This design was run with a modified .lib file in place of the original IHP SG13G2 PDK's. Gate delays, capacitances and power were changed (see the excerpt below), so these are not the results of the original IHP SG13G2. The PDK's .lef, .gds and wire RC files are unchanged.

--- src/rtl/pwm_duty_gen_pkg.sv ---
`default_nettype none
// +----------------------------------------------------------------------------+
// | pwm_duty_gen_pkg : FSM encodings, duty constants and ramp helper           |
// | Rev 1.0                                                                    |
// +----------------------------------------------------------------------------+
package pwm_duty_gen_pkg;

    localparam int DUTY_STEPS = 7;
    localparam int DUTY_W     = 3;

    localparam logic [1:0] ST_IDLE  = 2'd0;
    localparam logic [1:0] ST_RUN   = 2'd1;
    localparam logic [1:0] ST_DRAIN = 2'd2;

    // One soft-ramp step of the applied duty towards the requested duty.
    function automatic logic [DUTY_W-1:0] duty_ramp(
        input logic [DUTY_W-1:0] cur,
        input logic [DUTY_W-1:0] tgt
    );
        logic [DUTY_W-1:0] nxt;
        nxt = cur;
        if (tgt > cur) begin
            nxt = cur + DUTY_W'(1);
        end else if (tgt < cur) begin
            nxt = cur - DUTY_W'(1);
        end
        return nxt;
    endfunction

endpackage
`default_nettype wire

--- src/rtl/pwm_duty_gen_deadtime.sv ---
`default_nettype none
// +----------------------------------------------------------------------------+
// | pwm_duty_gen_deadtime : complementary output pair with dead-time insertion |
// | Rev 1.0                                                                    |
// +----------------------------------------------------------------------------+
module pwm_duty_gen_deadtime #(
    parameter int DEADTIME = 4
) (
    input  logic clk,
    input  logic reset_n,
    input  logic busy_i,
    input  logic pwm_i,
    output logic pwm_o,
    output logic pwm_n_o
);

    localparam int DT_W = (DEADTIME > 1) ? $clog2(DEADTIME) : 1;

    logic            prev_q;
    logic [DT_W-1:0] dt_q;
    logic [DT_W-1:0] dt_d;
    logic            out_q;
    logic            out_d;
    logic            n_q;
    logic            n_d;
    logic            w_edge;
    logic            w_hold;

    // Any edge (re)arms the counter, so a pulse shorter than the dead time never
    // reaches the output that would have turned on.
    always_comb begin
        w_edge = pwm_i ^ prev_q;
        w_hold = w_edge | (dt_q != '0);
        dt_d   = dt_q;
        if (!busy_i || w_edge) begin
            dt_d = DT_W'(DEADTIME - 1);
        end else if (dt_q != '0) begin
            dt_d = dt_q - DT_W'(1);
        end
        out_d = busy_i & pwm_i & ~w_hold;
        n_d   = busy_i & ~pwm_i & ~w_hold;
    end

    always_ff @(posedge clk or negedge reset_n) begin
        if (!reset_n) begin
            prev_q <= 1'b0;
            dt_q   <= '0;
            out_q  <= 1'b0;
            n_q    <= 1'b0;
        end else begin
            prev_q <= pwm_i;
            dt_q   <= dt_d;
            out_q  <= out_d;
            n_q    <= n_d;
        end
    end

    assign pwm_o   = out_q;
    assign pwm_n_o = n_q;

endmodule
`default_nettype wire

--- src/rtl/pwm_duty_gen.sv ---
`default_nettype none
// +----------------------------------------------------------------------------+
// | pwm_duty_gen : soft-ramped 3-bit duty PWM; PWM_DEADTIME_EN adds pwm_n pair |
// | Rev 1.0                                                                    |
// +----------------------------------------------------------------------------+
module pwm_duty_gen
    import pwm_duty_gen_pkg::*;
#(
    parameter int PRESCALE = 50,
    parameter int STEP     = 100,
    parameter int DEADTIME = 4
) (
    input  logic              clk,
    input  logic              reset_n,
    input  logic              enable,
    input  logic [DUTY_W-1:0] duty_num,
    output logic              pwm_out,
    output logic              pwm_n,
    output logic              period_tick,
    output logic [DUTY_W-1:0] duty_eff,
    output logic              busy
);

    localparam int PERIOD = DUTY_STEPS * STEP;
    localparam int CNT_W  = $clog2(PERIOD);
    localparam int PROD_W = CNT_W + 1;
    localparam int PRE_W  = (PRESCALE > 1) ? $clog2(PRESCALE) : 1;

    logic [1:0]        state_q;
    logic [1:0]        state_d;
    logic [DUTY_W-1:0] target_q;
    logic [PRE_W-1:0]  presc_q;
    logic [PRE_W-1:0]  presc_d;
    logic [CNT_W-1:0]  cnt_q;
    logic [CNT_W-1:0]  cnt_d;
    logic [DUTY_W-1:0] duty_q;
    logic [DUTY_W-1:0] duty_d;
    logic              pwm_q;
    logic              pwm_d;
    logic              ptick_q;
    logic              ptick_d;

    logic              w_busy;
    logic              w_tick;
    logic              w_wrap;
    logic [PROD_W-1:0] w_thresh;

    assign w_busy   = (state_q != ST_IDLE);
    assign w_tick   = w_busy && (presc_q == PRE_W'(PRESCALE - 1));
    assign w_wrap   = w_tick && (cnt_q == CNT_W'(PERIOD - 1));
    assign w_thresh = PROD_W'(duty_q) * PROD_W'(STEP);

    always_comb begin
        state_d = state_q;
        presc_d = presc_q;
        cnt_d   = cnt_q;
        duty_d  = duty_q;
        ptick_d = w_wrap;
        pwm_d   = w_busy && ({1'b0, cnt_q} < w_thresh);

        if (w_busy) begin
            presc_d = w_tick ? '0 : presc_q + PRE_W'(1);
            if (w_tick) begin
                cnt_d = w_wrap ? '0 : cnt_q + CNT_W'(1);
            end
        end

        case (state_q)
            ST_IDLE: begin
                presc_d = '0;
                cnt_d   = '0;
                duty_d  = '0;
                if (enable) begin
                    state_d = ST_RUN;
                end
            end
            ST_RUN: begin
                if (w_wrap) begin
                    duty_d = duty_ramp(duty_q, target_q);
                end
                if (!enable) begin
                    state_d = ST_DRAIN;
                end
            end
            ST_DRAIN: begin
                // A re-enable simply resumes RUN; the current period carries on untouched.
                if (enable) begin
                    state_d = ST_RUN;
                    if (w_wrap) begin
                        duty_d = duty_ramp(duty_q, target_q);
                    end
                end else if (w_wrap) begin
                    state_d = ST_IDLE;
                    duty_d  = '0;
                end
            end
            default: begin
                state_d = ST_IDLE;
                presc_d = '0;
                cnt_d   = '0;
                duty_d  = '0;
            end
        endcase
    end

    always_ff @(posedge clk or negedge reset_n) begin
        if (!reset_n) begin
            state_q  <= ST_IDLE;
            target_q <= '0;
            presc_q  <= '0;
            cnt_q    <= '0;
            duty_q   <= '0;
            pwm_q    <= 1'b0;
            ptick_q  <= 1'b0;
        end else begin
            state_q  <= state_d;
            target_q <= duty_num;
            presc_q  <= presc_d;
            cnt_q    <= cnt_d;
            duty_q   <= duty_d;
            pwm_q    <= pwm_d;
            ptick_q  <= ptick_d;
        end
    end

    assign period_tick = ptick_q;
    assign duty_eff    = duty_q;
    assign busy        = w_busy;

`ifdef PWM_DEADTIME_EN
    pwm_duty_gen_deadtime #(
        .DEADTIME (DEADTIME)
    ) u_deadtime (
        .clk     (clk),
        .reset_n (reset_n),
        .busy_i  (w_busy),
        .pwm_i   (pwm_q),
        .pwm_o   (pwm_out),
        .pwm_n_o (pwm_n)
    );
`else
    logic w_unused_deadtime;
    assign w_unused_deadtime = (DEADTIME > 0);
    assign pwm_out           = pwm_q;
    assign pwm_n             = 1'b0;
`endif

endmodule
`default_nettype wire

--- config.mk ---
export PLATFORM = ihp-sg13g2
export DESIGN_NAME = pwm_duty_gen
export DESIGN_NICKNAME = d
export VERILOG_FILES = /design/src/rtl/pwm_duty_gen_pkg.sv /design/src/rtl/pwm_duty_gen_deadtime.sv /design/src/rtl/pwm_duty_gen.sv
export SDC_FILE = /design/constraint.sdc
export NUM_CORES = 1
export LEC_CHECK = 0
export BUFFER_PORTS_ARGS = -buffer_cell sg13g2_buf_4
export CAP_MARGIN = 20
export CORE_MARGIN = 20
export CORE_UTILIZATION = 50
export DETAILED_ROUTE_END_ITERATION = 10
export GPL_ROUTABILITY_DRIVEN = 0
export LIB_FILES = /design/modified/sg13g2_stdcell_typ_1p20V_25C.lib
export PLACE_DENSITY = 0.7
export REMOVE_ABC_BUFFERS = 1
export SETUP_SLACK_MARGIN = 0.2
export SLEW_MARGIN = 20
export SYNTH_ARGS = -nofsm -noshare
export SYNTH_HDL_FRONTEND = slang
export SYNTH_HIERARCHICAL = 1
export SYNTH_SLANG_ARGS = --single-unit
--- constraint.sdc ---
create_clock -name clk -period 1.6 [get_ports clk]
set_input_delay 0.32 -clock clk [delete_from_list [all_inputs] [get_ports clk]]
set_output_delay 0.32 -clock clk [all_outputs]
set_load 0.005 [all_outputs]
--- ihp-sg13g2_excerpts/config.mk ---
# From ihp-sg13g2/config.mk (excerpt)
# The design's config.mk overrides what is set with ?=.
export DONT_USE_CELLS += \
sg13g2_lgcp_1 \
sg13g2_sighold \
sg13g2_slgcp_1 \
sg13g2_dfrbp_2
export IO_PLACER_V ?= Metal2
export IO_PLACER_H ?= Metal3
export MIN_ROUTING_LAYER    ?= Metal2
export MAX_ROUTING_LAYER    ?= Metal5
--- ihp-sg13g2_excerpts/tech.lef ---
# From ihp-sg13g2/lef/sg13g2_tech.lef (excerpt)
LAYER Metal1
  TYPE ROUTING ;
  DIRECTION HORIZONTAL ;
  PITCH 0.42 ;
  WIDTH 0.16 ;
END Metal1
LAYER Metal2
  TYPE ROUTING ;
  DIRECTION VERTICAL ;
  PITCH 0.48 ;
  WIDTH 0.20 ;
END Metal2
LAYER Metal3
  TYPE ROUTING ;
  DIRECTION HORIZONTAL ;
  PITCH 0.42 ;
  WIDTH 0.20 ;
END Metal3
LAYER Metal4
  TYPE ROUTING ;
  DIRECTION VERTICAL ;
  PITCH 0.48 ;
  WIDTH 0.20 ;
END Metal4
LAYER Metal5
  TYPE ROUTING ;
  DIRECTION HORIZONTAL ;
  PITCH 0.42 ;
  WIDTH 0.20 ;
END Metal5
# From ihp-sg13g2/lef/sg13g2_stdcell.lef (excerpt)
SITE CoreSite
  CLASS CORE ;
  SIZE 0.48 BY 3.78 ;
END CoreSite
--- ihp-sg13g2_excerpts/setRC.tcl ---
# From ihp-sg13g2/setRC.tcl (excerpt)
# kohm/um and pF/um, for estimates until the routed wires are extracted.
set_layer_rc -layer Metal2 -resistance 2.53519E-03 -capacitance 1.69121E-04
set_layer_rc -layer Metal3 -resistance 1.54329E-03 -capacitance 1.82832E-04
set_layer_rc -layer Metal4 -resistance 6.31424E-04 -capacitance 1.66454E-04
set_layer_rc -layer Metal5 -resistance 6.84051E-04 -capacitance 8.57431E-05
set_wire_rc -signal -resistance 2.07259E-03 -capacitance 1.73072E-04
set_wire_rc -clock -resistance 2.48603E-03 -capacitance 1.44812E-04
--- ihp-sg13g2_excerpts/modified/cells.lib ---
/* modified .lib: these are not the original PDK's values */
/* Excerpt of the modified library that the flow read. It holds, for a selection of cell families,
   the type with the most total area after synthesis (run 1). It also covers part of the worst setup
   path after layout (run 1). Delay tables are given for some arcs of that path, cut to the rows and
   columns near its slews and loads. Further tables are examples, with their first few index points
   only. Other cells, attributes and tables are omitted. */
/* /design/modified/sg13g2_stdcell_typ_1p20V_25C.lib (modified) */
library (sg13g2_stdcell_typ_1p20V_25C) {
  delay_model : table_lookup;
  capacitive_load_unit (1,pf);
  leakage_power_unit : "1pW";
  time_unit : "1ns";
  voltage_unit : "1V";
  nom_voltage : 1.2;
  power_lut_template (POWER_7x7ds1) {
    variable_1 : input_transition_time;
    variable_2 : total_output_net_capacitance;
  }
  lu_table_template (TIMING_DELAY_7x7ds1) {
    variable_1 : input_net_transition;
    variable_2 : total_output_net_capacitance;
  }
  power_lut_template (passive_POWER_7x1ds1) {
    variable_1 : input_transition_time;
  }
  cell (sg13g2_a21oi_1) {
    area : 9.072;
    cell_leakage_power : 74.41;
    pin (Y) {
      direction : "output";
      function : "!((A1*A2)+B1)";
      timing () {
        related_pin : "A2";
        timing_sense : negative_unate;
        timing_type : combinational;
        cell_fall (TIMING_DELAY_7x7ds1) {
          index_1 ("0.174, 0.3294, 0.6408");
          index_2 ("0.001, 0.0234, 0.039");
          values ( \
            "0.116149, 0.264062, 0.349329", \
            "0.149588, 0.331796, 0.426968", \
            "0.195062, 0.437925, 0.554065" \
          );
        }
      }
      internal_power () {
        related_pin : "B1";
        rise_power (POWER_7x7ds1) {
          index_1 ("0.0186, 0.0966, 0.174");
          index_2 ("0.001, 0.0234");
          values ( \
            "0.00149925, 0.00179838", \
            "0.00145951, 0.00163201", \
            "0.00156246, 0.00158083" \
          );
        }
      }
    }
    pin (A1) {
      direction : "input";
      capacitance : 0.00325503;
    }
    pin (A2) {
      direction : "input";
      capacitance : 0.00329345;
    }
    pin (B1) {
      direction : "input";
      capacitance : 0.00310855;
    }
  }
  cell (sg13g2_and2_1) {
    area : 9.072;
    cell_leakage_power : 99.0792;
    pin (X) {
      direction : "output";
      function : "(A*B)";
      timing () {
        related_pin : "A";
        timing_sense : positive_unate;
        timing_type : combinational;
        cell_rise (TIMING_DELAY_7x7ds1) {
          index_1 ("0.0186, 0.0966");
          index_2 ("0.001, 0.0234, 0.039");
          values ( \
            "0.0682864, 0.139134, 0.184149", \
            "0.101442, 0.173292, 0.218228" \
          );
        }
      }
    }
    pin (A) {
      direction : "input";
      capacitance : 0.00266969;
    }
    pin (B) {
      direction : "input";
      capacitance : 0.00266293;
    }
  }
  cell (sg13g2_buf_1) {
    area : 7.2576;
    pin (X) {
      direction : "output";
      function : "A";
      timing () {
        related_pin : "A";
        timing_sense : positive_unate;
        timing_type : combinational;
        cell_fall (TIMING_DELAY_7x7ds1) {
          index_1 ("0.0966, 0.174, 0.3294");
          index_2 ("0.001, 0.0234");
          values ( \
            "0.117109, 0.194726", \
            "0.144427, 0.223946", \
            "0.181833, 0.266587" \
          );
        }
      }
    }
    pin (A) {
      direction : "input";
      capacitance : 0.00176544;
    }
  }
  cell (sg13g2_buf_8) {
    area : 23.5872;
    cell_leakage_power : 574.933;
    pin (X) {
      direction : "output";
      function : "A";
    }
    pin (A) {
      direction : "input";
      capacitance : 0.00668131;
    }
  }
  cell (sg13g2_dfrbpq_1) {
    area : 48.9888;
    cell_leakage_power : 398.202;
    pin (Q) {
      direction : "output";
      function : "IQ";
    }
    pin (CLK) {
      direction : "input";
      capacitance : 0.00216035;
      internal_power () {
        rise_power (passive_POWER_7x1ds1) {
          index_1 ("0.0186, 0.0966");
          values ( \
            "0.00740136, 0.00714254" \
          );
        }
      }
    }
    pin (D) {
      direction : "input";
      capacitance : 0.0011073;
    }
    pin (RESET_B) {
      direction : "input";
      capacitance : 0.00396759;
    }
    ff (IQ,IQN) {
      clear : "RESET_B'";
      clocked_on : "CLK";
      next_state : "D";
    }
  }
  cell (sg13g2_dfrbpq_2) {
    area : 50.8032;
    pin (Q) {
      direction : "output";
      function : "IQ";
      timing () {
        related_pin : "CLK";
        timing_sense : non_unate;
        timing_type : rising_edge;
        cell_rise (TIMING_DELAY_7x7ds1) {
          index_1 ("0.0186, 0.0966, 0.174");
          index_2 ("0.001, 0.0468");
          values ( \
            "0.200975, 0.287094", \
            "0.246034, 0.332142", \
            "0.276858, 0.362947" \
          );
        }
      }
    }
    pin (CLK) {
      direction : "input";
      capacitance : 0.00216767;
    }
    pin (D) {
      direction : "input";
      capacitance : 0.00111016;
    }
    pin (RESET_B) {
      direction : "input";
      capacitance : 0.00400196;
    }
    ff (IQ,IQN) {
      clear : "RESET_B'";
      clocked_on : "CLK";
      next_state : "D";
    }
  }
  cell (sg13g2_inv_1) {
    area : 5.4432;
    cell_leakage_power : 45.3623;
    pin (Y) {
      direction : "output";
      function : "!(A)";
      timing () {
        related_pin : "A";
        timing_sense : negative_unate;
        timing_type : combinational;
        cell_rise (TIMING_DELAY_7x7ds1) {
          index_1 ("0.0186, 0.0966");
          index_2 ("0.001, 0.0234");
          values ( \
            "0.0390729, 0.161304", \
            "0.0756835, 0.24202" \
          );
        }
      }
    }
    pin (A) {
      direction : "input";
      capacitance : 0.00255203;
    }
  }
  cell (sg13g2_nand2_1) {
    area : 7.2576;
    cell_leakage_power : 49.5598;
    pin (Y) {
      direction : "output";
      function : "!(A*B)";
    }
    pin (A) {
      direction : "input";
      capacitance : 0.00219331;
    }
    pin (B) {
      direction : "input";
      capacitance : 0.00226337;
    }
  }
  cell (sg13g2_nand4_1) {
    area : 10.8864;
    pin (Y) {
      direction : "output";
      function : "!(A*B*C*D)";
      timing () {
        related_pin : "B";
        timing_sense : negative_unate;
        timing_type : combinational;
        cell_fall (TIMING_DELAY_7x7ds1) {
          index_1 ("0.0966, 0.174");
          index_2 ("0.001, 0.0234");
          values ( \
            "0.109728, 0.317784", \
            "0.130556, 0.352102" \
          );
        }
      }
    }
    pin (A) {
      direction : "input";
      capacitance : 0.00218198;
    }
    pin (B) {
      direction : "input";
      capacitance : 0.00228786;
    }
    pin (C) {
      direction : "input";
      capacitance : 0.00230209;
    }
    pin (D) {
      direction : "input";
      capacitance : 0.0022795;
    }
  }
  cell (sg13g2_nor2_1) {
    area : 7.2576;
    cell_leakage_power : 42.291;
    pin (Y) {
      direction : "output";
      function : "!(A+B)";
    }
    pin (A) {
      direction : "input";
      capacitance : 0.00349678;
    }
    pin (B) {
      direction : "input";
      capacitance : 0.00335692;
    }
  }
  cell (sg13g2_nor2b_1) {
    area : 9.072;
    pin (Y) {
      direction : "output";
      function : "!(A+!B_N)";
      timing () {
        related_pin : "B_N";
        timing_sense : positive_unate;
        timing_type : combinational;
        cell_rise (TIMING_DELAY_7x7ds1) {
          index_1 ("0.0186, 0.0966");
          index_2 ("0.001, 0.0234");
          values ( \
            "0.135154, 0.382014", \
            "0.198207, 0.445532" \
          );
        }
      }
    }
    pin (A) {
      direction : "input";
      capacitance : 0.003362;
    }
    pin (B_N) {
      direction : "input";
      capacitance : 0.00260582;
    }
  }
  cell (sg13g2_o21ai_1) {
    area : 9.072;
    cell_leakage_power : 81.0496;
    pin (Y) {
      direction : "output";
      function : "!((A1+A2)*B1)";
      timing () {
        related_pin : "A2";
        timing_sense : negative_unate;
        timing_type : combinational;
        cell_rise (TIMING_DELAY_7x7ds1) {
          index_1 ("0.0966, 0.174, 0.3294");
          index_2 ("0.001, 0.0234, 0.039");
          values ( \
            "0.1714, 0.491384, 0.701446", \
            "0.211657, 0.55925, 0.770166", \
            "0.269736, 0.685409, 0.908755" \
          );
        }
      }
    }
    pin (A1) {
      direction : "input";
      capacitance : 0.0034727;
    }
    pin (A2) {
      direction : "input";
      capacitance : 0.00344082;
    }
    pin (B1) {
      direction : "input";
      capacitance : 0.00330592;
    }
  }
  cell (sg13g2_or3_2) {
    area : 14.5152;
    pin (X) {
      direction : "output";
      function : "(A+B+C)";
      timing () {
        related_pin : "B";
        timing_sense : positive_unate;
        timing_type : combinational;
        cell_fall (TIMING_DELAY_7x7ds1) {
          index_1 ("0.0186, 0.0966");
          index_2 ("0.001, 0.0468");
          values ( \
            "0.197947, 0.308899", \
            "0.232959, 0.344311" \
          );
        }
      }
    }
    pin (A) {
      direction : "input";
      capacitance : 0.00237883;
    }
    pin (B) {
      direction : "input";
      capacitance : 0.00231982;
    }
    pin (C) {
      direction : "input";
      capacitance : 0.00220497;
    }
  }
  cell (sg13g2_or4_1) {
    area : 14.5152;
    cell_leakage_power : 103.01;
    pin (X) {
      direction : "output";
      function : "(A+B+C+D)";
    }
    pin (A) {
      direction : "input";
      capacitance : 0.00238082;
    }
    pin (B) {
      direction : "input";
      capacitance : 0.00229738;
    }
    pin (C) {
      direction : "input";
      capacitance : 0.00226724;
    }
    pin (D) {
      direction : "input";
      capacitance : 0.00219171;
    }
  }
  cell (sg13g2_tielo) {
    area : 7.2576;
    cell_leakage_power : 40.4936;
    pin (L_LO) {
      direction : "output";
      function : "0";
    }
  }
  cell (sg13g2_xnor2_1) {
    area : 14.5152;
    cell_leakage_power : 79.8545;
    pin (Y) {
      direction : "output";
      function : "!(A^B)";
      timing () {
        related_pin : "A";
        timing_sense : non_unate;
        timing_type : combinational;
        cell_rise (TIMING_DELAY_7x7ds1) {
          index_1 ("0.0186, 0.0966, 0.174");
          index_2 ("0.001, 0.0234");
          values ( \
            "0.0625555, 0.214377", \
            "0.0942285, 0.25137", \
            "0.113904, 0.283322" \
          );
        }
      }
      internal_power () {
        related_pin : "B";
        rise_power (POWER_7x7ds1) {
          index_1 ("0.0186, 0.0966, 0.174");
          index_2 ("0.001, 0.0234");
          values ( \
            "0.00771602, 0.00768395", \
            "0.00738895, 0.00754187", \
            "0.00739436, 0.00755539" \
          );
        }
      }
    }
    pin (A) {
      direction : "input";
      capacitance : 0.00494718;
    }
    pin (B) {
      direction : "input";
      capacitance : 0.00447771;
    }
  }
}
# results with the modified .lib
After elaboration in Yosys (flattened, before gate mapping)
Cells that the tools add are included.
{"block": "word_totals", "regBits": 26, "input_bits": 6, "out_inout_bits": 7}
{"block": "op_classes", "multipliers": 1, "magnitude_cmp": 3, "n_mux": 18, "reduce_logical": 8, "n_eq_ne": 9, "add_sub_neg": 4}
{"cell": "$mux 10", "n": 4}
{"cell": "$mux 6", "n": 3}
{"cell": "$mux 3", "n": 5}
{"cell": "$add 10x1->10 const B", "n": 1}
{"cell": "$eq 10x10->1 const B", "n": 1}
{"cell": "$lt 10x10->1", "n": 1}
{"cell": "$mul 3x5->8 const B", "n": 1}
{"cell": "$mux 2", "n": 4}
{"cell": "$add 6x1->6 const B", "n": 1}
{"cell": "$eq 6x6->1 const B", "n": 1}
{"cell": "$pmux 2 s3", "n": 1}
{"cell": "$pmux 3 s2", "n": 1}
{"cell": "$ne 2x1->1 const B", "n": 2}
{"cell": "$ne 2x2->1 const B", "n": 2}
{"cell": "$add 3x1->3 const B", "n": 1}
{"cell": "$gt 3x3->1", "n": 1}
{"cell": "$logic_and 1x1->1", "n": 3}
{"cell": "$lt 3x3->1", "n": 1}
{"cell": "$ne 3x3->1 const B", "n": 1}
{"cell": "$reduce_and 3->1", "n": 1}
{"cell": "$sub 3x1->3 const B", "n": 1}
{"cell": "$eq 2x1->1 const B", "n": 1}
{"cell": "$eq 2x2->1 const B", "n": 1}
{"cell": "$logic_not 2->1", "n": 1}
{"cell": "3 further kinds", "n": 3}

Depth between registers and ports, before layout
Gate-level depths: netlist (run 1).
{"block": "depth", "ltp_word": 7, "ltp_mapped": 7}

Worst setup path before layout (run 1)
No wires, ideal clock.
{"block": "synth_timing", "kind": "flip-flop to flip-flop", "startpoint": "reg duty_q[1], in the netlist duty_eff[1]", "endpoint": "reg pwm_q, in the netlist pwm_out", "t_required_ps": 1445, "n_path_buf": 1, "path_slack_ps": 196, "arrival_ps": 1249, "path_stages_with_launch": 7, "path_cell_list": "dfrbpq_1 buf_8 nor2b_2 o21ai_1 o21ai_1 o21ai_1 a21oi_1"}
{"block": "synth_between", "elab_chain_len": 3}
{"item": "from (decl)", "line_no": "pwm_duty_gen.sv:36", "source": "logic [DUTY_W-1:0] duty_q;"}
{"item": "from (signal assigned)", "line_no": "pwm_duty_gen.sv:120", "source": "duty_q <= duty_d;"}
{"item": "$mul 3x5->8", "line_no": "pwm_duty_gen.sv:51", "source": "assign w_thresh = PROD_W'(duty_q) * PROD_W'(STEP);"}
{"item": "$lt 10x10->1", "line_no": "pwm_duty_gen.sv:59", "source": "pwm_d = w_busy && ({1'b0, cnt_q} < w_thresh);"}
{"item": "$logic_and 1x1->1", "line_no": "pwm_duty_gen.sv:59"}
{"item": "named net pwm_d", "line_no": "pwm_duty_gen.sv:39", "source": "logic pwm_d;"}
{"item": "to (signal assigned)", "line_no": "pwm_duty_gen.sv:121", "source": "pwm_q <= pwm_d;"}
{"item": "to (decl)", "line_no": "pwm_duty_gen.sv:38", "source": "logic pwm_q;"}
The timed path passes the listed nets, and every way through them passes these cells.
A chain may end at the register's enable or synchronous reset.

Worst setup path after layout (run 1)
{"block": "layout_timing", "startpoint": "reg presc_q[5]", "endpoint": "reg duty_q[0], in the netlist duty_eff[0]"}
{"block": "layout_between", "elab_chain_len": 6, "word_cells_on_any_way": 7, "classes_between": "eq/ne (2); mux (3); reduce/logical (2)"}
{"item": "from (decl)", "line_no": "pwm_duty_gen.sv:32", "source": "logic [PRE_W-1:0] presc_q;"}
{"item": "from (signal assigned)", "line_no": "pwm_duty_gen.sv:118", "source": "presc_q <= presc_d;"}
{"item": "$eq 6x6->1 (*)", "line_no": "pwm_duty_gen.sv:49", "source": "assign w_tick = w_busy && (presc_q == PRE_W'(PRESCALE - 1));"}
{"item": "$logic_and 1x1->1 (*)", "line_no": "pwm_duty_gen.sv:49"}
{"item": "$logic_and 1x1->1 (*)", "line_no": "pwm_duty_gen.sv:50", "source": "assign w_wrap = w_tick && (cnt_q == CNT_W'(PERIOD - 1));"}
{"item": "$mux 3 (2 in series)"}
{"item": "$pmux 3 s2"}
Mark *: on every way between the ends. The rest lies on a longest branch, timed or not.

The excerpt's cells in the synthesized netlist (run 1)
{"lib_cell": "dfrbpq_1", "n": 26, "area_um2": 1273.7}
{"lib_cell": "xnor2_1", "n": 15, "area_um2": 217.7}
{"lib_cell": "a21oi_1", "n": 17, "area_um2": 154.2}
{"lib_cell": "nor2_1", "n": 21, "area_um2": 152.4}
{"lib_cell": "o21ai_1", "n": 13, "area_um2": 117.9}
{"lib_cell": "inv_1", "n": 12, "area_um2": 65.3}
{"lib_cell": "nand2_1", "n": 9, "area_um2": 65.3}
{"lib_cell": "nor2b_1", "n": 7, "area_um2": 63.5}
{"lib_cell": "or4_1", "n": 4, "area_um2": 58.1}
{"lib_cell": "buf_8", "n": 2, "area_um2": 47.2}
{"lib_cell": "nand4_1", "n": 4, "area_um2": 43.5}
{"lib_cell": "buf_1", "n": 4, "area_um2": 29.0}
{"lib_cell": "and2_1", "n": 2, "area_um2": 18.1}
{"lib_cell": "tielo", "n": 1, "area_um2": 7.3}
{"lib_cell": "types not in the excerpt (13)", "n": 38, "area_um2": 415.3}
{"lib_cell": "all cells", "n": 175, "area_um2": 2728.7}

Slew, load and delay along the final worst setup path (run 1)
Loads are pin plus wire capacitance. Wire resistance can move a delay away from a plain table lookup.
{"block": "layout_launch", "kind": "flip-flop to flip-flop", "launch_clk_at_ns": 0.2669}
{"lib_cell": "dfrbpq_2", "pins": "CLK to Q", "edge_in_out": "rise to rise", "wire_delay_in_ns": 0.0000, "input_transition_ns": 0.0608, "fanout": 2, "output_load_pF": 0.0066, "cell_delay_ns": 0.2358, "out_arrival_ns": 0.5027}
{"lib_cell": "nor2b_1", "pins": "B_N to Y", "edge_in_out": "rise to rise", "wire_delay_in_ns": 0.0000, "input_transition_ns": 0.0346, "fanout": 1, "output_load_pF": 0.0029, "cell_delay_ns": 0.1695, "out_arrival_ns": 0.6722}
{"lib_cell": "nand4_1", "pins": "B to Y", "edge_in_out": "rise to fall", "wire_delay_in_ns": 0.0000, "input_transition_ns": 0.1025, "fanout": 2, "output_load_pF": 0.0055, "cell_delay_ns": 0.1532, "out_arrival_ns": 0.8255}
{"lib_cell": "buf_1", "pins": "A to X", "edge_in_out": "fall to fall", "wire_delay_in_ns": 0.0001, "input_transition_ns": 0.1167, "fanout": 1, "output_load_pF": 0.0031, "cell_delay_ns": 0.1317, "out_arrival_ns": 0.9572}
{"lib_cell": "or3_2", "pins": "B to X", "edge_in_out": "fall to fall", "wire_delay_in_ns": 0.0000, "input_transition_ns": 0.0322, "fanout": 7, "output_load_pF": 0.0327, "cell_delay_ns": 0.2804, "out_arrival_ns": 1.2377}
{"lib_cell": "o21ai_1", "pins": "A2 to Y", "edge_in_out": "fall to rise", "wire_delay_in_ns": 0.0008, "input_transition_ns": 0.1098, "fanout": 1, "output_load_pF": 0.0063, "cell_delay_ns": 0.2548, "out_arrival_ns": 1.4933}
{"lib_cell": "a21oi_1", "pins": "A2 to Y", "edge_in_out": "rise to fall", "wire_delay_in_ns": 0.0001, "input_transition_ns": 0.2067, "fanout": 1, "output_load_pF": 0.0033, "cell_delay_ns": 0.1391, "out_arrival_ns": 1.6324}
{"block": "layout_capture", "arrival_ns": 1.6325, "t_required_ns": 1.7179, "path_slack_ns": 0.0854}

# results with the modified .lib
==> results of run 1 <==
state kept, by name, summed over array words and instances (netlist names):
name,cells
presc_q,6
duty_eff,3
state_q,2
pwm_out,1
cnt_q,10
target_q,3
period_tick,1
timing repair:
action	4_1_cts	5_1_grt
resized for setup	19	15
setup buffers	12	4
setup endpoints to repair	17	24
pin swaps	12	9
cell usage after synthesis (all sizes together):
library cell and count:
or2 3, dfrbpq 26, or3 3, xor2 4, a21oi 17, nor2b 8, xnor2 15, or4 4
buf 9, nand4 4, o21ai 13, nand3 6, nand3b 2, and2 2, tielo 1, nand2 10
inv 12, a22oi 4, nor3 7, nand2b 4, nor2 21
power breakdown:
part	internal [mW]	switching, mW	total [mW]
combinational	0.0472	0.0600	0.107
sequential	0.604	0.0141	0.618
clock	0.126	0.114	0.240
per-stage QoR:
stage	power (mW)	instances
2_1_floorplan	0.670	166
3_3_place_gp	0.709	202
3_5_place_dp	0.712	202
4_1_cts	0.964	221
5_1_grt	1.01	225
6_report	0.965	225
cells by family after synthesis:
logic type,Yosys count
compound gates,34
simple gates,74
buf+inv,21
other cells,1
flops,26
xor+xnor,19
routing by layer:
metal | up-vias | global-route usage
Metal1 | 704 | -
Metal2 | 604 | 0.156
Metal3 | 70 | 0.0832
Metal4 | 0 | 0.00791
Metal5 | - | 0
final cells by class:
type                    count  share of cell area
multi-input cells         127               0.407
flip-flops and latches     26               0.389
repair buffers             52               0.154
clock buffers               7              0.0275
inverters                  12              0.0209
tie cells                   1             0.00220
worst max-delay path by stage:
stage                             end  cells past startpoint
after CTS                     pwm_out                      5
final                     duty_eff[0]                      6
after detailed placement      pwm_out                      5
after floorplan           duty_eff[0]                      5
after global placement       cnt_q[1]                      7
after global routing      duty_eff[0]                      6
==> impl_metrics.ini, run 1 <==
[finish]
fin_area_sq_um = 3300
most-common-layout-cells = buf_1 (30), dfrbpq_1 (21), nor2_1 (19), buf_4 (16), xnor2_1 (15)
fillers = 255
multi_input_area_sq_um = 1340
area_growth_pct = 20.8
nets = 231
drive_above_1_share = 0.240
layout.area.seq_sq_um = 1280
fin_util = 0.660
n_antenna_cell = 0
final_common_cell = buf_1

[setup_path]
critPathLaunch = presc_q[5]
path_class = register to register
cp_top_family = simple AND/OR/NAND/NOR gates
crit_slowest_cell = or3_2
cp.buffers_inverters = 1
cp-end-kind = register
worstReg2RegEnd = duty_eff[0]
path_cells = nor2b_1, nand4_1, buf_1, or3_2, o21ai_1, a21oi_1
critPathArrivalTime_ns = 1.63
cp_data_required_time_ns = 1.72
worst-r2r-cell-count = 6
max_stage_delay_ns = 0.28
critPathLaunchType = register
reg2reg_slack_ns = 0.09
worst-path-max-fanout = 7
r2r_start = presc_q[5]

[synthesis]
syn_inst = 175
synth_comb_area_leader = simple AND/OR/NAND/NOR gates
ys_seq_area_frac = 0.467
synth_xor_area_frac = 0.101
synth_compound_area_frac = 0.116
yosysTopAreaCell = dfrbpq_1
synth_top_area_frac = 0.467
synthSimpleGateAreaFrac = 0.248
netlist_area_sq_um = 2730
ys_types = 27
avgSynthCellArea_sq_um = 15.6
yosys_warnings = 3
synthTopCellsByArea = dfrbpq_1 (47%), xnor2_1 (8.0%), a21oi_1 (5.7%)
post_synth_mux_area_share = 0
ys_ff_latch = 26

[floorplan]
rows = 18
die_area_sq_um = 13000
chipWidth_microns = 114
die_h_microns = 114
initial_utilization = 0.546
tap_cells = 0
core_sq_um = 5000
pin_count = 13

[timing]
worst_pin_slew_ns = 0.273
final.setup_skew_ns = 0.00780
relSlewSlack = 0.891
fin_hold_ws_ns = 0.160
rsz0062_at_grt = yes
timing.final.crit_share = 0.947
fmax_ghz = 0.660
setup_tns_ns = 0
maxSlewViolCount = 0
setup_slack_ns = 0.0854
drv_fanout = 0
hold_violations = 0
period_minus_slack_ns = 1.51
setup_viol = 0

[detailed_routing]
wl_metal3_microns = 2090
dr.max_layer_used = Metal4
num_vias = 1378
route.metal4.wl_microns = 502
metal2Wirelength_microns = 2630
dr.first_iter.drc_count = 98
drtAntennaViolNets = 0
drc_errors = 0
first_pass_iters = 4
vias_per_cell = 6.12
totalWireLength_microns = 5220
routedWlPerCell_microns = 23.2

[placed_design]
dp_hpwl_microns = 3720
pre_cts_slack_ns = 0.0221
dpl_cell_area_sq_um = 2960
buffer_ports.inserted = 11

[clock_network]
clk_pin_slew_ns = 0.06
clockRootBuffer = buf_4
cts_tree = built
clk_path_buf_depth = 2
cts_hold_buffers = 0
clkLatencyLatePin_ns = 0.27
htree_num_levels = 2
cts_inserted_buffers = 5
cts.sinks = 26

[run_status]
status = completed

[min_path]
hold_path.class = input pin to register
holdPathEnd = target_q[1]
min_from = duty_num[1]
holdPathStages = 1

[global_route]
grt_usage = 0.0593
grt_pass1_vias = 1335
overflow = 0
grt_pass1_wl_microns = 8240
grt_max_degree = 9
antenna_found_initial = 0

[pwr]
power_density_nw_per_um2 = 293
max-vdd-ir-drop_mv = 3.83
p_leak_nw = 87.2

[run]
max-cap-violations = 0
Power figures use the tool's default switching activity.
==> run 2: changes to the inputs <==
--- a/config.mk
+++ b/config.mk
@@ -14,7 +14,7 @@
 export LIB_FILES = /design/modified/sg13g2_stdcell_typ_1p20V_25C.lib
 export PLACE_DENSITY = 0.7
 export REMOVE_ABC_BUFFERS = 1
-export SETUP_SLACK_MARGIN = 0.2
+export SETUP_SLACK_MARGIN = 0.05
 export SLEW_MARGIN = 20
 export SYNTH_ARGS = -nofsm -noshare
 export SYNTH_HDL_FRONTEND = slang
# results with the modified .lib
==> run 2 against run 1 <==
  * Flip-flop and latch count is the same
  * Combinational power decreased by 10%
  * Clock-buffer cell count unchanged
  * Utilization decreased by 2.6 points
  * Highest routed layer unchanged
  * Wire length decreased by 5.2%
  * Critical endpoint is now pwm_out
==> impl_metrics.ini, run 2 (synthesis results as in run 1) <==
[run_status]
status = completed

[setup_path]
worstSetupPathDepth = 6
max_stage_delay_ns = 0.28
worst-path-max-fanout = 5
cp_common_cell = o21ai_1
cp-end-kind = register
cp.buffers_inverters = 1
cp_top_family = compound AO/OA/AOI/OAI gates
path_class = register to register
worst-r2r-cell-count = 6
critPathLaunchType = register
path_cells = nor2b_2, buf_2, a21oi_2, o21ai_1, o21ai_1, a21oi_1
crit_slowest_cell = o21ai_1
critPathArrivalTime_ns = 1.65
cp_data_required_time_ns = 1.71

[clock_network]
cts.sinks = 26
clockRootBuffer = buf_4
cts_tree = built
clk_pin_slew_ns = 0.06
clk_path_buf_depth = 2
cts_inserted_buffers = 5
htree_num_levels = 2
cts_hold_buffers = 0
clkLatencyLatePin_ns = 0.27

[floorplan]
die_area_sq_um = 13000
die_h_microns = 114
tap_cells = 0
pin_count = 13
core_sq_um = 5000
initial_utilization = 0.546
rows = 18
chipWidth_microns = 114

[pwr]
power_density_nw_per_um2 = 301
netSwitchingPower_uw = 186
p_leak_nw = 89.3
max-vdd-ir-drop_mv = 4.31
internal-power_uw = 767
total_power_uw = 954
power_frac_comb = 0.101
power_frac_seq = 0.646
swShare = 0.195
p_clk_frac = 0.253

[finish]
largest_reg_flops = 10
fin_util = 0.634
fin_area_sq_um = 3170
n_antenna_cell = 0
regMostFlops = cnt_q
final_common_cell = buf_1
area_growth_pct = 16.1
largestRegisters = cnt_q (10), presc_q (6)
drive_above_1_share = 0.180
most-common-layout-cells = buf_1 (29), dfrbpq_1 (23), nor2_1 (19), buf_4 (17), xnor2_1 (15)
nets = 223

[detailed_routing]
drc_errors = 0
dr.first_iter.drc_count = 94
drtAntennaViolNets = 0
routedWlPerCell_microns = 22.8
num_vias = 1321
first_pass_iters = 4
vias_per_cell = 6.09
totalWireLength_microns = 4950

[min_path]
hold_path.class = input pin to register
holdPathStages = 1

[timing]
relSlewSlack = 0.898
worst_pin_slew_ns = 0.255
period_minus_slack_ns = 1.54
timing.final.crit_share = 0.963
setup_viol = 0
drv_fanout = 0
fmax_ghz = 0.649
final.setup_skew_ns = 0.00523
rsz0062_at_grt = yes
maxSlewViolCount = 0
hold_violations = 0

[global_route]
grt_max_degree = 9
antenna_found_initial = 0
grt_usage = 0.0552
grt_pass1_wl_microns = 7690
grt_pass1_vias = 1265
overflow = 0

[placed_design]
dp_hpwl_microns = 3720
dpl_cell_area_sq_um = 2960
buffer_ports.inserted = 11

[run]
max-cap-violations = 0
==> run 2: worst paths after layout <==
check,from,end,slack [ns]
min reg2reg,presc_q[5],presc_q[5],0.44
max,duty_eff[1],pwm_out,0.06
max reg2reg,duty_eff[1],pwm_out,0.06
max in group asynchronous,reset_n,cnt_q[7],0.96
min in group asynchronous,reset_n,cnt_q[0],0.29
min,duty_num[1],target_q[1],0.16
==> run 2: power groups by stage <==
| stage | sequential, mW | clock [mW] | combinational [mW] |
|---|---|---|---|
| 2_1_floorplan | 0.626 | 0 | 0.0436 |
| 3_3_place_gp | 0.623 | 0 | 0.0855 |
| 3_5_place_dp | 0.625 | 0 | 0.0872 |
| 4_1_cts | 0.614 | 0.252 | 0.0887 |
| 5_1_grt | 0.617 | 0.271 | 0.108 |
| 6_report | 0.616 | 0.242 | 0.0960 |
==> run 2: final cells by class <==
| class | count | area [sq um] |
|---|---|---|
| inverter | 12 | 67.1 |
| fill | 272 | 1830 |
| tie | 1 | 7.26 |
| timing repair buffer | 44 | 412 |
| multi-input combinational | 127 | 1310 |
| sequential | 26 | 1280 |
| clock buffer | 7 | 90.7 |
==> run 2: metal layers <==
layer,GRT usage,share of wire,vias up,wire [microns]
Metal3,0.0827,0.41,48,2020
Metal5,0,0,-,0
Metal4,0.00301,0.055,0,274
Metal1,-,-,691,-
Metal2,0.143,0.54,582,2650
==> run 2: worst reg2reg max path, stage by stage, from the launching register on <==
cell and delay (ns):
dfrbpq_2 0.27, nor2b_2 0.25, buf_2 0.16, a21oi_2 0.08, o21ai_1 0.28, o21ai_1 0.24, a21oi_1 0.12
==> run 2: per-stage QoR <==
step	TNS [ns]	hold slack [ns]	worst slack, ns	std cells
2_1_floorplan	-0.379	0.359	-0.154	166
3_3_place_gp	0	0.401	0.106	202
6_report	0	0.162	0.0595	217
3_5_place_dp	0	0.409	0.0221	202
4_1_cts	0	0.150	0.0600	211
5_1_grt	-0.0652	0.133	-0.0652	217
==> run 2: what timing repair did <==
item | 4_1_cts | 5_1_grt
gates cloned | 0 | 0
setup endpoints to repair | 4 | 16
setup buffers | 2 | 6
pin swaps | 1 | 11
resized for setup | 1 | 17
==> run 3: changes to the inputs <==
--- a/config.mk
+++ b/config.mk
@@ -12,7 +12,7 @@
 export DETAILED_ROUTE_END_ITERATION = 10
 export GPL_ROUTABILITY_DRIVEN = 0
 export LIB_FILES = /design/modified/sg13g2_stdcell_typ_1p20V_25C.lib
-export PLACE_DENSITY = 0.7
+export PLACE_DENSITY = 0.73
 export REMOVE_ABC_BUFFERS = 1
 export SETUP_SLACK_MARGIN = 0.05
 export SLEW_MARGIN = 20
==> constraint.sdc (replaced) <==
create_clock -name clk -period 1.3 [get_ports clk]
set_input_delay 0.26 -clock clk [delete_from_list [all_inputs] [get_ports clk]]
set_output_delay 0.26 -clock clk [all_outputs]
set_load 0.005 [all_outputs]
# results with the modified .lib
==> run 3 against run 2 <==
  * The run now ends with setup timing unresolved
  * Global-route usage up 0.57 points
  * Clock power up 25%
  * Worst hold slack worse by 0.054 ns
  * First-iteration DRC count up 39%
  * Largest power group unchanged
  * Clock-buffer cell count unchanged
  * Die area unchanged
  * Final area up 12%
  * Utilization up 7.7 points
  * Register-to-register slack worse by 0.23 ns
  * Clock skew up 0.0073 ns
  * Sequential share of layout area down 4.4 points
==> impl_metrics.ini, run 3 (synthesis results as in run 1) <==
[finish]
nets = 248
final_common_cell = buf_1
largestRegisters = cnt_q (10), presc_q (6)
fin_cells = 242
largest_reg_flops = 10
most-common-layout-cells = buf_1 (44), dfrbpq_1 (23), buf_4 (16), xnor2_1 (15), o21ai_1 (13)
n_antenna_cell = 0
regMostFlops = cnt_q
drive_above_1_share = 0.252
area_growth_pct = 30.1
fin_util = 0.711

[placed_design]
dp_hpwl_microns = 3940
buffer_ports.inserted = 11
placed_cells = 224

[floorplan]
chipWidth_microns = 114
initial_utilization = 0.546
core_sq_um = 5000
rows = 18
die_h_microns = 114
pin_count = 13
die_area_sq_um = 13000
tap_cells = 0

[clock_network]
clockRootBuffer = buf_4
cts_hold_buffers = 0
cts_inserted_buffers = 5
clkLatencyLatePin_ns = 0.27
clk_path_buf_depth = 2
clk_pin_slew_ns = 0.07
htree_num_levels = 2
cts_tree = built
cts.sinks = 26

[setup_path]
worstReg2RegEnd = duty_eff[0]
reg2reg_slack_ns = -0.17
critPathLaunch = presc_q[1]
max_stage_delay_ns = 0.32
critPathArrivalTime_ns = 1.58
path_class = register to register
worst-r2r-cell-count = 5
critPathLaunchType = register
worst-path-max-fanout = 6
cp-end-kind = register
r2r_start = presc_q[1]
path_cells = nor2_1, nand4_1, or3_2, o21ai_1, a21oi_1
crit_slowest_cell = or3_2
cp_data_required_time_ns = 1.41

[timing]
worst_pin_slew_ns = 0.245
setup_slack_ns = -0.173
final.setup_skew_ns = 0.0126
maxSlewViolCount = 0
setup_viol = 16
timing.final.crit_share = 1.13
hold_violations = 0
fmax_ghz = 0.679
relSlewSlack = 0.902
period_minus_slack_ns = 1.47
drv_fanout = 0
rsz0062_at_grt = yes
setup_tns_ns = -1.63

[pwr]
power_density_nw_per_um2 = 341
max-vdd-ir-drop_mv = 2.65
total_power_mw = 1.21
p_leak_nw = 79.6

[detailed_routing]
metal2Wirelength_microns = 2780
vias_per_cell = 5.98
drc_errors = 0
num_vias = 1448
wl_metal3_microns = 2210
totalWireLength_microns = 5470
dr.first_iter.drc_count = 131
drtAntennaViolNets = 0
routedWlPerCell_microns = 22.6
route.metal4.wl_microns = 475
first_pass_iters = 4

[global_route]
overflow = 0
grt_pass1_wl_microns = 8700
grt_usage = 0.0609
antenna_found_initial = 0
grt_pass1_vias = 1407
grt_max_degree = 9

[min_path]
hold_path.class = input pin to register
holdPathEnd = target_q[1]
holdPathStages = 1
min_from = duty_num[1]

[run_status]
status = finished, violations left
violations = setup timing

[run]
max-cap-violations = 0
## run 3: cell types whose count changed in the layout (fill, tap and decap cells not counted), moves of 2 or more
| cell | before | now |
|---|---|---|
| nor2_2 | 2 | 9 |
| nor3_2 | 2 | 4 |
| a21oi_2 | 3 | 6 |
| nor2_1 | 19 | 12 |
| buf_2 | 5 | 10 |
| buf_1 | 29 | 44 |
| buf_16 | 0 | 2 |
| buf_8 | 0 | 4 |
| a21oi_1 | 14 | 11 |
| nor3_1 | 5 | 3 |
## run 3: worst max-delay path, delay by kind of cell (launching register included)
| kind | cells | cell delay (ns) |
|---|---|---|
| AOI/OAI and AO/OA | 2 | 0.40 |
| and+or+nand+nor | 3 | 0.67 |
| DFF | 1 | 0.24 |
## run 3: metal layers
layer	GRT usage	part of all wire	vias up
Metal5	0	0.00091	-
Metal3	0.0884	0.40	77
Metal1	-	-	739
Metal2	0.164	0.51	630
Metal4	0.00113	0.087	2
## run 3: metrics by stage
step                area (sq um)  setup WS (ns)  hold WS (ns)
finish                      3550         -0.173         0.108
global placement            3130         -0.124         0.381
floorplan                   2610         -0.454         0.299
CTS                         3490         -0.166        0.0949
global route                3550         -0.280        0.0779
detailed placement          3130         -0.191         0.383
## run 3: area by class of cell
cell class | count | area (sq um)
fillers | 239 | 1450
multi-input cells | 127 | 1370
flip-flops and latches | 26 | 1280
repair buffers | 69 | 737
clock buffers | 7 | 90.7
inverters | 12 | 65.3
tie cells | 1 | 7.26
## run 3: what timing repair did
item,CTS,global route
endpoints found under the setup margin,19,24
cloned,0,0
setup buffers,8,4
resized for setup,33,9
pin swaps,27,10
## run 3: how the worst max path moves through the flow
stage                             end  slack, ns  depth (start not counted)
after floorplan           duty_eff[0]      -0.45                          5
after CTS                     pwm_out      -0.17                          5
final                     duty_eff[0]      -0.17                          5
after detailed placement     cnt_q[8]      -0.19                          6
after global routing      duty_eff[0]      -0.28                          5
after global placement       cnt_q[6]      -0.12                          6
## run 3: report_power, final
group | total (mW) | internal [mW] | switching (mW)
combinational | 0.153 | 0.0646 | 0.0887
sequential | 0.754 | 0.742 | 0.0123
clock | 0.303 | 0.155 | 0.148
